<file path="src/rtl/mem_bus_arbiter_pkg.sv">
// Shared types and constants for the instruction/data memory bus arbiter.
package mem_bus_arbiter_pkg;

  localparam logic [1:0] SZ_BYTE = 2'd0;
  localparam logic [1:0] SZ_HALF = 2'd1;
  localparam logic [1:0] SZ_WORD = 2'd2;

  // FSM encoding kept as plain constants so legacy code can compare raw bits
  localparam logic [1:0] ST_IDLE = 2'd0;
  localparam logic [1:0] ST_ADDR = 2'd1;
  localparam logic [1:0] ST_DATA = 2'd2;

  typedef logic [1:0] arb_state_t;

  typedef enum logic [1:0] {
    OWN_NONE = 2'd0,
    OWN_I    = 2'd1,
    OWN_D    = 2'd2
  } arb_owner_t;

endpackage

</file>
<file path="src/rtl/mem_bus_arbiter_if.sv">
// Requester-side (fetch/data) and external-bus signals of the memory arbiter.
interface mem_bus_arbiter_if #(
  parameter int AW = 32,
  parameter int DW = 32
);

  logic          i_req;
  logic [AW-1:0] i_addr;
  logic          i_addr_ok;
  logic          i_data_ok;
  logic [DW-1:0] i_rdata;

  logic          d_req;
  logic          d_wr;
  logic [1:0]    d_size;
  logic [AW-1:0] d_addr;
  logic [DW-1:0] d_wdata;
  logic          d_addr_ok;
  logic          d_data_ok;
  logic [DW-1:0] d_rdata;

  logic          bus_req;
  logic          bus_wr;
  logic [1:0]    bus_size;
  logic [AW-1:0] bus_addr;
  logic [DW-1:0] bus_wdata;
  logic          bus_addr_ok;
  logic          bus_data_ok;
  logic [DW-1:0] bus_rdata;

  // Arbiter side
  modport master (
    input  i_req, i_addr,
    output i_addr_ok, i_data_ok, i_rdata,
    input  d_req, d_wr, d_size, d_addr, d_wdata,
    output d_addr_ok, d_data_ok, d_rdata,
    output bus_req, bus_wr, bus_size, bus_addr, bus_wdata,
    input  bus_addr_ok, bus_data_ok, bus_rdata
  );

  // Requesters plus external slave
  modport slave (
    output i_req, i_addr,
    input  i_addr_ok, i_data_ok, i_rdata,
    output d_req, d_wr, d_size, d_addr, d_wdata,
    input  d_addr_ok, d_data_ok, d_rdata,
    input  bus_req, bus_wr, bus_size, bus_addr, bus_wdata,
    output bus_addr_ok, bus_data_ok, bus_rdata
  );

endinterface

</file>
<file path="src/rtl/mem_bus_arbiter.sv">
// Shares one SRAM-like bus between fetch and data ports: one outstanding
// transaction, data priority, fetch guaranteed a slot after MAX_D_BURST data grants.
module mem_bus_arbiter
  import mem_bus_arbiter_pkg::*;
#(
  parameter int AW          = 32,
  parameter int DW          = 32,
  parameter int MAX_D_BURST = 2
) (
  input  logic              clk,
  input  logic              reset,
  mem_bus_arbiter_if.master bus
);

  localparam int CW = (MAX_D_BURST < 1) ? 1 : $clog2(MAX_D_BURST + 1);
  localparam logic [CW-1:0] BURST_MAX = CW'(MAX_D_BURST);

  typedef struct packed {
    logic          wr;
    logic [1:0]    size;
    logic [AW-1:0] addr;
    logic [DW-1:0] wdata;
  } bus_req_t;

  arb_state_t    r_state;
  arb_owner_t    r_owner;
  logic [CW-1:0] r_burst;
  bus_req_t      r_req;

  logic w_grant_i;
  logic w_grant_d;
  logic w_addr_acc;
  logic w_data_done;
  logic w_own_i;
  logic w_own_d;
  logic w_i_data_ok;
  logic w_d_data_ok;

  assign w_grant_i   = bus.i_req & (~bus.d_req | (r_burst == BURST_MAX));
  assign w_grant_d   = bus.d_req & ~w_grant_i;
  assign w_addr_acc  = (r_state == ST_ADDR) & bus.bus_addr_ok;
  // Completion either in DATA or folded into the address-accept cycle
  assign w_data_done = ((r_state == ST_DATA) | w_addr_acc) & bus.bus_data_ok;
  assign w_own_i     = (r_owner == OWN_I);
  assign w_own_d     = (r_owner == OWN_D);

  // Arbitration FSM, owner, starvation counter and latched request
  always_ff @(posedge clk or negedge reset) begin
    if (!reset) begin
      r_state <= ST_IDLE;
      r_owner <= OWN_NONE;
      r_burst <= '0;
      r_req   <= '0;
    end else begin
      case (r_state)
        ST_IDLE: begin
          if (w_grant_i) begin
            r_state     <= ST_ADDR;
            r_owner     <= OWN_I;
            r_burst     <= '0;
            r_req.wr    <= 1'b0;
            r_req.size  <= SZ_WORD;
            r_req.addr  <= bus.i_addr;
            r_req.wdata <= '0;
          end else if (w_grant_d) begin
            r_state     <= ST_ADDR;
            r_owner     <= OWN_D;
            if (!bus.i_req) begin
              r_burst <= '0;
            end else if (r_burst != BURST_MAX) begin
              r_burst <= r_burst + CW'(1);
            end else begin
              r_burst <= r_burst;
            end
            r_req.wr    <= bus.d_wr;
            r_req.size  <= bus.d_size;
            r_req.addr  <= bus.d_addr;
            r_req.wdata <= bus.d_wdata;
          end else begin
            r_state <= ST_IDLE;
          end
        end
        ST_ADDR: begin
          if (w_data_done) begin
            r_state <= ST_IDLE;
            r_owner <= OWN_NONE;
          end else if (w_addr_acc) begin
            r_state <= ST_DATA;
          end else begin
            r_state <= ST_ADDR;
          end
        end
        ST_DATA: begin
          if (bus.bus_data_ok) begin
            r_state <= ST_IDLE;
            r_owner <= OWN_NONE;
          end else begin
            r_state <= ST_DATA;
          end
        end
        default: begin
          r_state <= ST_IDLE;
          r_owner <= OWN_NONE;
        end
      endcase
    end
  end

  assign w_i_data_ok = w_data_done & w_own_i;
  assign w_d_data_ok = w_data_done & w_own_d;

  assign bus.i_addr_ok = w_addr_acc & w_own_i;
  assign bus.i_data_ok = w_i_data_ok;
  assign bus.i_rdata   = w_i_data_ok ? bus.bus_rdata : '0;
  assign bus.d_addr_ok = w_addr_acc & w_own_d;
  assign bus.d_data_ok = w_d_data_ok;
  assign bus.d_rdata   = w_d_data_ok ? bus.bus_rdata : '0;

  // Bus fields come only from the latched request so they cannot glitch with requester inputs
  assign bus.bus_req   = (r_state == ST_ADDR);
  assign bus.bus_wr    = r_req.wr;
  assign bus.bus_size  = r_req.size;
  assign bus.bus_addr  = r_req.addr;
  assign bus.bus_wdata = r_req.wdata;

endmodule

</file>
<file path="src/flat_wrapper.sv">
// flat-port wrapper written by rule: the top's interface ports become plain ports
module mem_bus_arbiter_flat import mem_bus_arbiter_pkg::*;
#(
  parameter int AW          = 32,
  parameter int DW          = 32,
  parameter int MAX_D_BURST = 2
)
  (clk, reset, bus_i_req, bus_i_addr, bus_i_addr_ok, bus_i_data_ok, bus_i_rdata, bus_d_req, bus_d_wr, bus_d_size, bus_d_addr, bus_d_wdata, bus_d_addr_ok, bus_d_data_ok, bus_d_rdata, bus_bus_req, bus_bus_wr, bus_bus_size, bus_bus_addr, bus_bus_wdata, bus_bus_addr_ok, bus_bus_data_ok, bus_bus_rdata);
  mem_bus_arbiter_if #(.AW(AW), .DW(DW)) bus_i ();
  input  logic clk;
  input  logic reset;
  input wire logic [$bits(bus_i.i_req)-1:0] bus_i_req;
  input wire logic [$bits(bus_i.i_addr)-1:0] bus_i_addr;
  output wire logic [$bits(bus_i.i_addr_ok)-1:0] bus_i_addr_ok;
  output wire logic [$bits(bus_i.i_data_ok)-1:0] bus_i_data_ok;
  output wire logic [$bits(bus_i.i_rdata)-1:0] bus_i_rdata;
  input wire logic [$bits(bus_i.d_req)-1:0] bus_d_req;
  input wire logic [$bits(bus_i.d_wr)-1:0] bus_d_wr;
  input wire logic [$bits(bus_i.d_size)-1:0] bus_d_size;
  input wire logic [$bits(bus_i.d_addr)-1:0] bus_d_addr;
  input wire logic [$bits(bus_i.d_wdata)-1:0] bus_d_wdata;
  output wire logic [$bits(bus_i.d_addr_ok)-1:0] bus_d_addr_ok;
  output wire logic [$bits(bus_i.d_data_ok)-1:0] bus_d_data_ok;
  output wire logic [$bits(bus_i.d_rdata)-1:0] bus_d_rdata;
  output wire logic [$bits(bus_i.bus_req)-1:0] bus_bus_req;
  output wire logic [$bits(bus_i.bus_wr)-1:0] bus_bus_wr;
  output wire logic [$bits(bus_i.bus_size)-1:0] bus_bus_size;
  output wire logic [$bits(bus_i.bus_addr)-1:0] bus_bus_addr;
  output wire logic [$bits(bus_i.bus_wdata)-1:0] bus_bus_wdata;
  input wire logic [$bits(bus_i.bus_addr_ok)-1:0] bus_bus_addr_ok;
  input wire logic [$bits(bus_i.bus_data_ok)-1:0] bus_bus_data_ok;
  input wire logic [$bits(bus_i.bus_rdata)-1:0] bus_bus_rdata;
  assign bus_i.i_req = bus_i_req;
  assign bus_i.i_addr = bus_i_addr;
  assign bus_i_addr_ok = bus_i.i_addr_ok;
  assign bus_i_data_ok = bus_i.i_data_ok;
  assign bus_i_rdata = bus_i.i_rdata;
  assign bus_i.d_req = bus_d_req;
  assign bus_i.d_wr = bus_d_wr;
  assign bus_i.d_size = bus_d_size;
  assign bus_i.d_addr = bus_d_addr;
  assign bus_i.d_wdata = bus_d_wdata;
  assign bus_d_addr_ok = bus_i.d_addr_ok;
  assign bus_d_data_ok = bus_i.d_data_ok;
  assign bus_d_rdata = bus_i.d_rdata;
  assign bus_bus_req = bus_i.bus_req;
  assign bus_bus_wr = bus_i.bus_wr;
  assign bus_bus_size = bus_i.bus_size;
  assign bus_bus_addr = bus_i.bus_addr;
  assign bus_bus_wdata = bus_i.bus_wdata;
  assign bus_i.bus_addr_ok = bus_bus_addr_ok;
  assign bus_i.bus_data_ok = bus_bus_data_ok;
  assign bus_i.bus_rdata = bus_bus_rdata;
  mem_bus_arbiter #(.AW(AW), .DW(DW), .MAX_D_BURST(MAX_D_BURST)) u_core (.clk(clk), .reset(reset), .bus(bus_i));
endmodule
</file>
<file path="config.mk">
export PLATFORM = asap7
export DESIGN_NAME = mem_bus_arbiter_flat
export DESIGN_NICKNAME = d
export VERILOG_FILES = /design/src/rtl/mem_bus_arbiter_pkg.sv /design/src/rtl/mem_bus_arbiter_if.sv /design/src/rtl/mem_bus_arbiter.sv /design/src/flat_wrapper.sv
export SDC_FILE = /design/constraint.sdc
export NUM_CORES = 1
export LEC_CHECK = 0
export BUFFER_PORTS_ARGS = -buffer_cell BUFx4_ASAP7_75t_R
export CORE_ASPECT_RATIO = 0.7
export CORE_MARGIN = 3
export CORE_UTILIZATION = 45
export CORNER = BC
export DETAILED_ROUTE_END_ITERATION = 16
export PLACE_DENSITY = 0.79
export SYNTH_ARGS = -nofsm -noshare
export SYNTH_HDL_FRONTEND = slang
export SYNTH_SLANG_ARGS = --single-unit
export TNS_END_PERCENT = 30
</file>
<file path="constraint.sdc">
# times in ps, capacitances in fF
create_clock -name clk -period 360 [get_ports clk]
set_input_delay 72 -clock clk [delete_from_list [all_inputs] [get_ports clk]]
set_output_delay 72 -clock clk [all_outputs]
set_load 1 [all_outputs]
</file>
* After elaboration in Yosys (flattened, before gate mapping)
Index checks and enable logic that the tools add are counted.
** Word-level totals
- Word-level logic and storage cells :: 54
- Bits of input ports :: 137
- Output and inout port bits :: 136
- Register bits after elaboration :: 73
** Cells by class
- Bitwise gates (word level) :: 12
- Reduce and logical (&&, ||, !) cells :: 5
- Add/sub/neg operators :: 1
- Muxes and demuxes :: 19
- Equality and inequality tests :: 10
** Operators by type and width (count)
- two-way mux 67 bit :: 2
- two-way mux 32 bit :: 2
- two-way mux 2 bit :: 12
- case mux 2 bit (3 select lines) :: 2
- AND 1 bit :: 8
- equality test 2 bit (second input constant) :: 3
- inequality test 3 x 1 -> 1 bit (second input constant) :: 2
- AND reduction 3 bit :: 2
- equality test 2 x 1 -> 1 bit (second input constant) :: 2
- inequality test 2 bit (second input constant) :: 2
- adder 2 x 1 -> 2 bit (second input constant) :: 1
- logical NOT 2 bit :: 1
- inequality test 2 x 1 -> 1 bit (second input constant) :: 1
- inverter 1 bit :: 2
- bitwise OR 1 bit :: 2
- AND reduction 2 bit :: 1
- nonzero test 2 bit :: 1
- two-way mux 1 bit :: 1

* Logic depth before layout (Yosys ltp)
Gate-level depths: netlist of run 1.
- Depth after elaboration :: 8
- Gate-level depth with buffers :: 6
- Depth with buffers taken out :: 4

* Worst setup path before layout of run 1
No wires, ideal clock.
- Kind :: input to output
- Start point :: input port bus_bus_addr_ok
- End point :: output port bus_d_rdata[10]
- Stages :: 4
- Required time :: 288.0 ps
- Arrival time :: 161.2 ps
- Slack :: 126.8 ps
- Buffers on the path :: 1
- Cell sequence :: AND3x1 -> OA211x2 -> BUFx3 -> AND2x2
** On the way
- Word-level cells in the longest chain between the ends :: 5
** Ends and longest elaborated chain
- start, declared :: line flat_wrapper.sv:30 : input wire logic [$bits(bus_i.bus_addr_ok)-1:0] bus_bus_addr_ok;
- AND 1 bit :: line mem_bus_arbiter.sv:41 : assign w_addr_acc = (r_state == ST_ADDR) & bus.bus_addr_ok;
- bitwise OR 1 bit :: line mem_bus_arbiter.sv:43 : assign w_data_done = ((r_state == ST_DATA) | w_addr_acc) & bus.bus_data_ok;
- AND 1 bit :: line mem_bus_arbiter.sv:43
- AND 1 bit :: line mem_bus_arbiter.sv:110 : assign w_d_data_ok = w_data_done & w_own_d;
- two-way mux 32 bit :: line mem_bus_arbiter.sv:117 : assign bus.d_rdata = w_d_data_ok ? bus.bus_rdata : '0;
- end, declared :: line flat_wrapper.sv:24 : output wire logic [$bits(bus_i.d_rdata)-1:0] bus_d_rdata;
No other way between the ends.

* Final worst setup path of run 1
- Start point :: register u_core.r_state[0]
- End point :: output port bus_d_rdata[28]
** On the way
- Word-level cells in the longest chain between the ends :: 6
- Elaborated cells between the ends (all ways) :: 7
- Classes of those cells :: 2 x eq/ne; 1 x mux; 4 x bitwise
** Ends and longest elaborated chain
- start, declared :: line mem_bus_arbiter.sv:25 : arb_state_t r_state;
- start signal, assigned :: line mem_bus_arbiter.sv:50 : r_state <= ST_IDLE;
- start signal, assigned :: line mem_bus_arbiter.sv:58 : r_state <= ST_ADDR;
- start signal, assigned :: line mem_bus_arbiter.sv:66 : r_state <= ST_ADDR;
- equality test 2 x 1 -> 1 bit :: line mem_bus_arbiter.sv:41
- AND 1 bit :: line mem_bus_arbiter.sv:41
- bitwise OR 1 bit (*) :: line mem_bus_arbiter.sv:43
- AND 1 bit (*) :: line mem_bus_arbiter.sv:43
- AND 1 bit (*) :: line mem_bus_arbiter.sv:110
- two-way mux 32 bit (*) :: line mem_bus_arbiter.sv:117
Every way passes the cells marked *; elsewhere a longest branch is shown, timed or not.

==> results of run 1 <==
[flip-flops by register name, indices dropped and copies added (netlist names)]
signal,flops
u_core.bus.bus_addr,32
u_core.bus.bus_size,2
u_core.r_burst,2
u_core.bus.bus_wdata,32
u_core.bus.bus_wr,1
u_core.r_owner,2
u_core.r_state,2
[cell families after synthesis]
group | after synthesis | share of synthesized area (%)
simple gates | 179 | 24.9
compound gates | 80 | 19.6
flops | 73 | 42.0
other cells | 1 | 0.0663
buf+inv | 145 | 13.4
[path summary, 6_finish.rpt]
| kind | cells past startpoint | slack (ps) | endpoint | startpoint |
|---|---|---|---|---|
| setup reg to reg | 5 | 130 | u_core.bus.bus_wdata[2] | u_core.r_state[0] |
| setup / recovery | 5 | 36 | bus_d_rdata[28] | u_core.r_state[0] |
| max in group asynchronous | 1 | 268 | u_core.bus.bus_wdata[15] | reset |
| min in group clk | 1 | 39 | u_core.bus.bus_size[1] | u_core.bus.bus_size[1] |
| hold / removal | 1 | 36 | u_core.bus.bus_addr[13] | reset |
| hold reg to reg | 1 | 39 | u_core.bus.bus_size[1] | u_core.bus.bus_size[1] |
[power groups by stage]
stage / combinational [mW] / sequential [mW] / clock [mW]
floorplan: 0.583 / 0.586 / 0
global placement: 0.923 / 0.594 / 0
detailed placement: 0.932 / 0.596 / 0
CTS: 0.936 / 0.590 / 0.213
global route: 0.978 / 0.597 / 0.223
finish: 0.927 / 0.590 / 0.211
[cells in the final DEF (no fill, tap or decap), types with 3 or more instances in the layout]
master	count
TIEHIx1	73
AO21x1	4
AND4x1	27
AND4x2	5
INVx3	3
BUFx3	6
AO22x1	6
AND2x2	104
AOI221x1	32
DFFASRHQNx1	73
BUFx4	281
INVx1	105
NOR2x1	34
AO22x2	29
[layer usage]
metal	share of wire [%]	track usage [%]	routed length, um	up-vias
M2	32	16.0	789	2972
M4	23	9.57	560	125
M1	-	-	-	2124
M6	0	0	0	0
M3	36	13.0	890	488
M7	0	0	0	-
M5	9.0	4.70	222	4
[through the flow]
stage | power [mW] | instance area, um^2 | hold slack (ps) | worst slack (ps) | std cells
after floorplan | 1.17 | 69.1 | 37.3 | 127 | 550
after global placement | 1.52 | 95.4 | 38.5 | 76.7 | 862
after detailed placement | 1.53 | 95.4 | 38.7 | 72.7 | 862
after CTS | 1.74 | 97.1 | 38.8 | 36.5 | 878
after global routing | 1.80 | 97.1 | 33.5 | 24.2 | 878
final | 1.73 | 97.1 | 36.3 | 36.4 | 878
[final cells by class]
cell class	instances	area, um^2	share of cell area [%]
Clock buffer	12	1.40	1.44
Inverter	106	4.65	4.79
Tie cell	73	3.19	3.29
Timing Repair Buffer	279	28.4	29.3
Sequential cell	73	27.7	28.5
Clock inverter	4	0.306	0.315
Multi-Input combinational cell	259	29.4	30.3
Tap cell	72	2.10	2.16
==> flow_summary.ini, run 1 <==
[run_status]
status = complete, no violations

[yosys]
syn_avg_cell_area_um2 = 0.138
synth_area_um2 = 65.9
async_flop_share_pct = 100
ys_seq_area_share_pct = 42.0
yosys.area.top_type_share_pct = 42.0
synth.largest_area_cell = DFFASRHQNx1
synthFlopType = DFFASRHQNx1
yosysWarnings = 1
ys_seq_elements = 73
netlist-cell-type-count = 29
syn_inst = 478
synth_common_cells = INVx1, AND2x2, DFFASRHQNx1, NOR2x1, AOI221x1
synth.area.top_cells = DFFASRHQNx1, AND2x2, AOI221x1
yosysMostFrequentCell = INVx1

[timing]
worst_pin_slew_ps = 177
rsz0062_at_grt = no
finalSetupTns_ps = 0
fmax_mhz = 3090
finalHoldViolCount = 0
layout_min_cycle_time_ps = 324
setup_viol = 0
relSlewSlack_pct = 44.6
drv_slew = 0
min_period_over_period_pct = 89.9
clock_skew_ps = 3.08

[drt]
routedWlPerCell_um = 2.80
drt_iter0_drc = 155
viasPerCell = 6.51
wl_um = 2460
drc_errors = 0
ant_nets = 0
drt_pass1_iterations = 4
vias = 5713

[placement]
gp_congestion = 0.542
hpwl_um = 2040
port_buffers = 272

[power_and_ir_drop]
p_seq_share_pct = 34.1
combinationalPowerShare_pct = 53.7
p_int_mw = 1.12
sw_frac_of_total_pct = 35.3
pwr-share-clk_pct = 12.2
p_sw_mw = 0.609
p_leak_nw = 53.2
max-vdd-ir-drop_v = 0.00610
pwr_density_cell_nw_per_um2 = 17800

[floorplanning]
initial_core_util_pct = 47.0
fp.dieArea_um2 = 330
die_h_um = 16.1
num_io_pins = 273
core_um2 = 140
rows = 36
die_x_um = 20.5

[setup_path]
crit_buf_inv = 2
crit_type = reg -> out
critPathLaunchType = register
crit_family = flip-flops
cp-end-kind = output port
cp_slowest_cell = DFFASRHQNx1
crit_required_ps = 288
worstPathArrival_ps = 252
cp_max_fo = 33
slowest_delay_ps = 60
cp_cell_sequence = INVx2 -> AND3x1 -> OA211x2 -> AND2x2 -> BUFx4

[cells_and_area]
final_nets = 938
fillCellCount = 707
area_growth_pct = 47.3
final_util_pct = 69.3
diodes = 0
layout-drive-gt1-share_pct = 54.6

[flow_run]
cap_violations = 0

[cts]
clockRootBuffer = BUFx4
post_cts_resized = 0
cts_setup_buffers = 0
clk_pin_slew_ps = 18
clkSinkCount = 73
clock_latency_ps = 47
cts_buffer_depth = 2
cts_tree = done
cts_made_buffers = 9
cts.htree.levels = 3
hold_buffers = 0

[hold_path]
hold_path.class = in -> async

[global_route]
grt_pass1_vias = 5365
grt_max_degree = 74
grtUsageTotal_pct = 8.58
grt-ovfl-total = 0
grt_pass1_wl_um = 3460
Power figures use the tool's default switching activity.
==> run 2: changes to the inputs <==
--- a/config.mk
+++ b/config.mk
@@ -11,7 +11,7 @@
 export CORE_UTILIZATION = 45
 export CORNER = BC
 export DETAILED_ROUTE_END_ITERATION = 16
-export PLACE_DENSITY = 0.79
+export PLACE_DENSITY_LB_ADDON = 0.08
 export SYNTH_ARGS = -nofsm -noshare
 export SYNTH_HDL_FRONTEND = slang
 export SYNTH_SLANG_ARGS = --single-unit
==> constraint.sdc (replaced) <==
# times in ps, capacitances in fF
create_clock -name clk -period 320 [get_ports clk]
set_input_delay 64 -clock clk [delete_from_list [all_inputs] [get_ports clk]]
set_output_delay 64 -clock clk [all_outputs]
set_load 1 [all_outputs]
==> run 2 against run 1 <==
  * Clock-buffer cell count down 3
  * Cell area up 0.15%
  * Clock power up 4%
  * Utilization up 0.10 points
  * Sequential share of layout area about the same
  * Via count down 0.93%
==> flow_summary.ini, run 2 (synthesis gave the netlist of run 1 again) <==
[cts]
cts_setup_buffers = 0
clockRootBuffer = BUFx4
cts_buffer_depth = 2
cts_made_buffers = 9
hold_buffers = 0
clock_latency_ps = 48
clk_pin_slew_ps = 19
cts_tree = done
clkSinkCount = 73
cts.htree.levels = 3

[timing]
finalSetupTns_ps = 0
setup_ws_ps = 3.64
fmax_mhz = 3160
finalHoldViolCount = 0
whs_ps = 23.8
layout_min_cycle_time_ps = 316
setup_viol = 0
clock_skew_ps = 3.66
worst_pin_slew_ps = 192
min_period_over_period_pct = 98.9
relSlewSlack_pct = 40.1
rsz0062_at_grt = yes
drv_slew = 0

[cells_and_area]
final_common_cell = BUFx4
layout-drive-gt1-share_pct = 54.7
stdcell_area_um2 = 97.3
final_cell_mix = BUFx4, INVx1, AND2x2
final_nets = 938
final_util_pct = 69.4
diodes = 0
finalNonFillerCells = 878
fillCellCount = 736
area_growth_pct = 47.6

[placement]
pre_cts_slack_ps = 47.7
hpwl_um = 1970
placed_cells = 862
port_buffers = 272
gp_congestion = 0.567
placed_area_um2 = 95.6

[global_route]
grt-ovfl-total = 0
grtUsageTotal_pct = 8.22
grt_pass1_wl_um = 3310
grt_max_degree = 74
grt_pass1_vias = 5189

[floorplanning]
num_io_pins = 273
fp.dieArea_um2 = 330
die_h_um = 16.1
core_um2 = 140
rows = 36
die_x_um = 20.5
initial_core_util_pct = 47.0

[setup_path]
critPathLaunchType = register
worstPathArrival_ps = 252
cp_slowest_cell = DFFASRHQNx1
cp_max_fo = 33
reg2reg_slack_ps = 103
r2r_start = u_core.r_state[0]
slowest_delay_ps = 60
r2r-end = u_core.bus.bus_wdata[31]
cp-end-kind = output port
cp_cell_sequence = INVx2 -> AND3x4 -> OA211x2 -> AND2x2 -> BUFx4
crit_required_ps = 256
cp_num_cells = 5
r2r_cells = 5
crit_family = flip-flops
crit_type = reg -> out
crit_buf_inv = 2

[power_and_ir_drop]
sw_frac_of_total_pct = 36.0
p_int_mw = 1.23
power.total_mw = 1.93
pwr-share-clk_pct = 11.4
p_sw_mw = 0.694
pwr_density_cell_nw_per_um2 = 19800
p_leak_nw = 53.4
p_seq_share_pct = 34.3
max-vdd-ir-drop_v = 0.00619
combinationalPowerShare_pct = 54.3

[drt]
drc_errors = 0
drt_pass1_iterations = 4
vias = 5660
ant_nets = 0
routedWlPerCell_um = 2.70
viasPerCell = 6.45
drt_iter0_drc = 144
wl_um = 2370

[flow_run]
cap_violations = 0

[hold_path]
hold_path.class = in -> async

[run_status]
status = complete, no violations
run 2: changes by cell type in the layout (fill, tap and decap cells not counted), sizes merged:
cell	change
INV	+3
BUF	-3
run 2: power groups by stage:
stage / registers [mW] / logic, mW / clock network, mW
after floorplan: 0.659 / 0.656 / 0
after global placement: 0.668 / 1.05 / 0
after detailed placement: 0.670 / 1.05 / 0
after CTS: 0.662 / 1.06 / 0.221
after global routing: 0.670 / 1.11 / 0.231
final: 0.662 / 1.05 / 0.219
run 2: what timing repair did:
action,4_1_cts,5_1_grt
endpoints found under the hold margin,0,0
setup endpoints to repair,0,63
resized for setup,0,3
run 2: layout make-up:
class	count	area [um^2]	share of cell area, %
Multi-Input combinational cell	259	29.5	30.3
Clock inverter	7	0.627	0.644
Clock buffer	9	0.919	0.944
Inverter	106	4.65	4.78
Timing Repair Buffer	279	28.6	29.4
Tie cell	73	3.19	3.28
Tap cell	72	2.10	2.16
Sequential cell	73	27.7	28.4
run 2: how the worst max path moves through the flow:
stage	startpoint	to	slack, ps
after floorplan	u_core.r_state[0]	bus_d_rdata[10]	97
after global placement	bus_bus_addr_ok	bus_i_rdata[26]	52
after detailed placement	bus_bus_addr_ok	bus_i_rdata[24]	48
after CTS	u_core.r_state[0]	bus_i_rdata[24]	2
after global routing	u_core.r_state[0]	bus_d_rdata[29]	-5
final	u_core.r_state[0]	bus_d_rdata[22]	4
run 2: per-layer routing:
metal / global-route usage [%] / wire, um / vias to the layer above
M1: - / - / 2124
M2: 14.5 / 702 / 2883
M3: 13.6 / 923 / 476
M4: 7.92 / 470 / 175
M5: 5.29 / 272 / 2
M6: 0 / 0 / 0
M7: 0 / 0 / -
run 2: worst reg2reg max path: cells and delay by family (launching register included):
| family | cells | stage delay (ps) |
|---|---|---|
| compound gates | 2 | 63 |
| buf+inv | 1 | 29 |
| flops | 1 | 60 |
| simple gates | 2 | 50 |
==> run 3: changes to the inputs <==
--- a/config.mk
+++ b/config.mk
@@ -5,7 +5,7 @@
 export SDC_FILE = /design/constraint.sdc
 export NUM_CORES = 1
 export LEC_CHECK = 0
-export BUFFER_PORTS_ARGS = -buffer_cell BUFx4_ASAP7_75t_R
+export BUFFER_PORTS_ARGS = -buffer_cell BUFx2_ASAP7_75t_R
 export CORE_ASPECT_RATIO = 0.7
 export CORE_MARGIN = 3
 export CORE_UTILIZATION = 45
==> run 3 against run 2 <==
  * Via count increased by 1.5%
  * Clock skew decreased by 1.2 ps
  * Sequential power about the same
  * Setup slack improved by 4.1 ps
  * Clock power increased by 5%
  * Wire length decreased by 0.97%
  * Critical path depth unchanged
  * Critical path type unchanged
  * Critical endpoint is now bus_i_rdata[26]
==> flow_summary.ini, run 3 (synthesis gave the netlist of run 1 again) <==
[run_status]
status = complete, no violations

[setup_path]
crit_type = reg -> out
cp_cell_sequence = INVx2 -> AND3x1 -> OA211x2 -> AND2x2 -> BUFx2
worstPathArrival_ps = 248
slowest_delay_ps = 60
crit_required_ps = 256
cp-startpoint = u_core.r_state[0]
r2r_start = u_core.r_state[0]
critPathLaunchType = register
cp_max_fo = 33
cp-end-kind = output port
cp_slowest_cell = DFFASRHQNx1

[cts]
cts_buffer_depth = 2
clk_pin_slew_ps = 19
cts_made_buffers = 9
clkSinkCount = 73
post_cts_resized = 0
clockRootBuffer = BUFx4
cts.htree.levels = 3
cts_tree = done
clock_latency_ps = 46

[placement]
gp_congestion = 0.559
hpwl_um = 1900
placed_area_um2 = 87.8
port_buffers = 272

[timing]
clock_skew_ps = 2.44
finalHoldViolCount = 0
layout_min_cycle_time_ps = 312
min_period_over_period_pct = 97.6
worst_pin_slew_ps = 191
rsz0062_at_grt = yes
drv_slew = 0
relSlewSlack_pct = 40.2
fmax_mhz = 3200
setup_viol = 0
finalSetupTns_ps = 0

[drt]
dr_wl_m4_um = 424
routedWlPerCell_um = 2.67
drt_iter0_drc = 129
wl_um = 2350
viasPerCell = 6.54
drt_pass1_iterations = 4
wl_m3_um = 915
drc_errors = 0
vias = 5746
wl_m2_um = 730
ant_nets = 0

[cells_and_area]
area_growth_pct = 35.6
final_util_pct = 63.8
stdcell_area_um2 = 89.4
final_nets = 939
final_common_cell = BUFx2
layout-drive-gt1-share_pct = 54.6
final_cell_mix = BUFx2, INVx1, AND2x2
fillCellCount = 799
diodes = 0

[power_and_ir_drop]
p_leak_nw = 44.1
max-vdd-ir-drop_v = 0.00558
pwr_density_cell_nw_per_um2 = 20100

[global_route]
grt_max_degree = 73
grt_pass1_vias = 5369
grt-ovfl-total = 0
grt_pass1_wl_um = 3320
grtUsageTotal_pct = 8.14

[floorplanning]
core_um2 = 140
rows = 36
die_x_um = 20.5
num_io_pins = 273
die_h_um = 16.1
fp.dieArea_um2 = 330
initial_core_util_pct = 47.0

[flow_run]
cap_violations = 0

[hold_path]
hold_path.class = in -> async
==> run 3: cell types whose count changed in the layout (fill, tap and decap cells not counted), moves of 2 or more <==
| cell | delta |
|---|---|
| BUFx2 | +272 |
| BUFx4 | -271 |
| BUFx8 | +2 |
| INVx5 | -3 |
==> run 3: final timing paths <==
check / end / slack, ps / depth (start not counted)
worst max-delay path: bus_i_rdata[26] / 8 / 5
worst min-delay path: u_core.bus.bus_addr[8] / 6 / 1
worst max register to register: u_core.bus.bus_wdata[28] / 99 / 5
worst min register to register: u_core.bus.bus_size[1] / 39 / 1
max in group asynchronous: u_core.bus.bus_wdata[7] / 232 / 2
min in group clk: u_core.bus.bus_addr[8] / 31 / 3
==> run 3: area by class of cell <==
cell class	count	area [um^2]	area share (%)
repair buffers	280	20.8	23.3
well taps	72	2.10	2.35
clock buffers	11	1.27	1.42
multi-input cells	259	29.4	32.9
clock inverters	4	0.335	0.375
flip-flops and latches	73	27.7	30.9
inverters	106	4.65	5.20
tie cells	73	3.19	3.57
==> run 3: metrics by stage <==
step | cells | total power, mW | hold WS, ps | setup WS [ps]
floorplan | 550 | 1.31 | 37.3 | 97.1
global placement | 863 | 1.58 | 38.3 | 59.5
detailed placement | 863 | 1.58 | 38.4 | 56.9
CTS | 878 | 1.81 | 5.67 | 7.83
global route | 878 | 1.88 | 3.65 | -0.901
finish | 878 | 1.80 | 5.72 | 7.72
==> run 3: per-layer routing <==
layer	global-route usage [%]	up-vias	share of wire (%)
M1	-	2125	-
M2	14.9	2970	31
M3	13.6	480	39
M4	7.04	171	18
M5	5.35	0	12
M6	0	0	0
M7	0	-	0
==> run 3: where the power goes <==
group,total [mW],switching (mW),internal (mW)
sequential,0.662,0.0912,0.571
combinational,0.904,0.463,0.441
clock,0.229,0.126,0.103
==> run 3: what timing repair did <==
action	CTS	global route
hold buffers	0	0
endpoints found under the hold margin	0	0
setup buffers	0	0
endpoints found under the setup margin	0	43
==> run 3: critical path: cells and delay by family (launching register included) <==
kind	cells	cell delay [ps]
simple gates	2	53
flops	1	60
buf+inv	2	28
compound gates	1	51
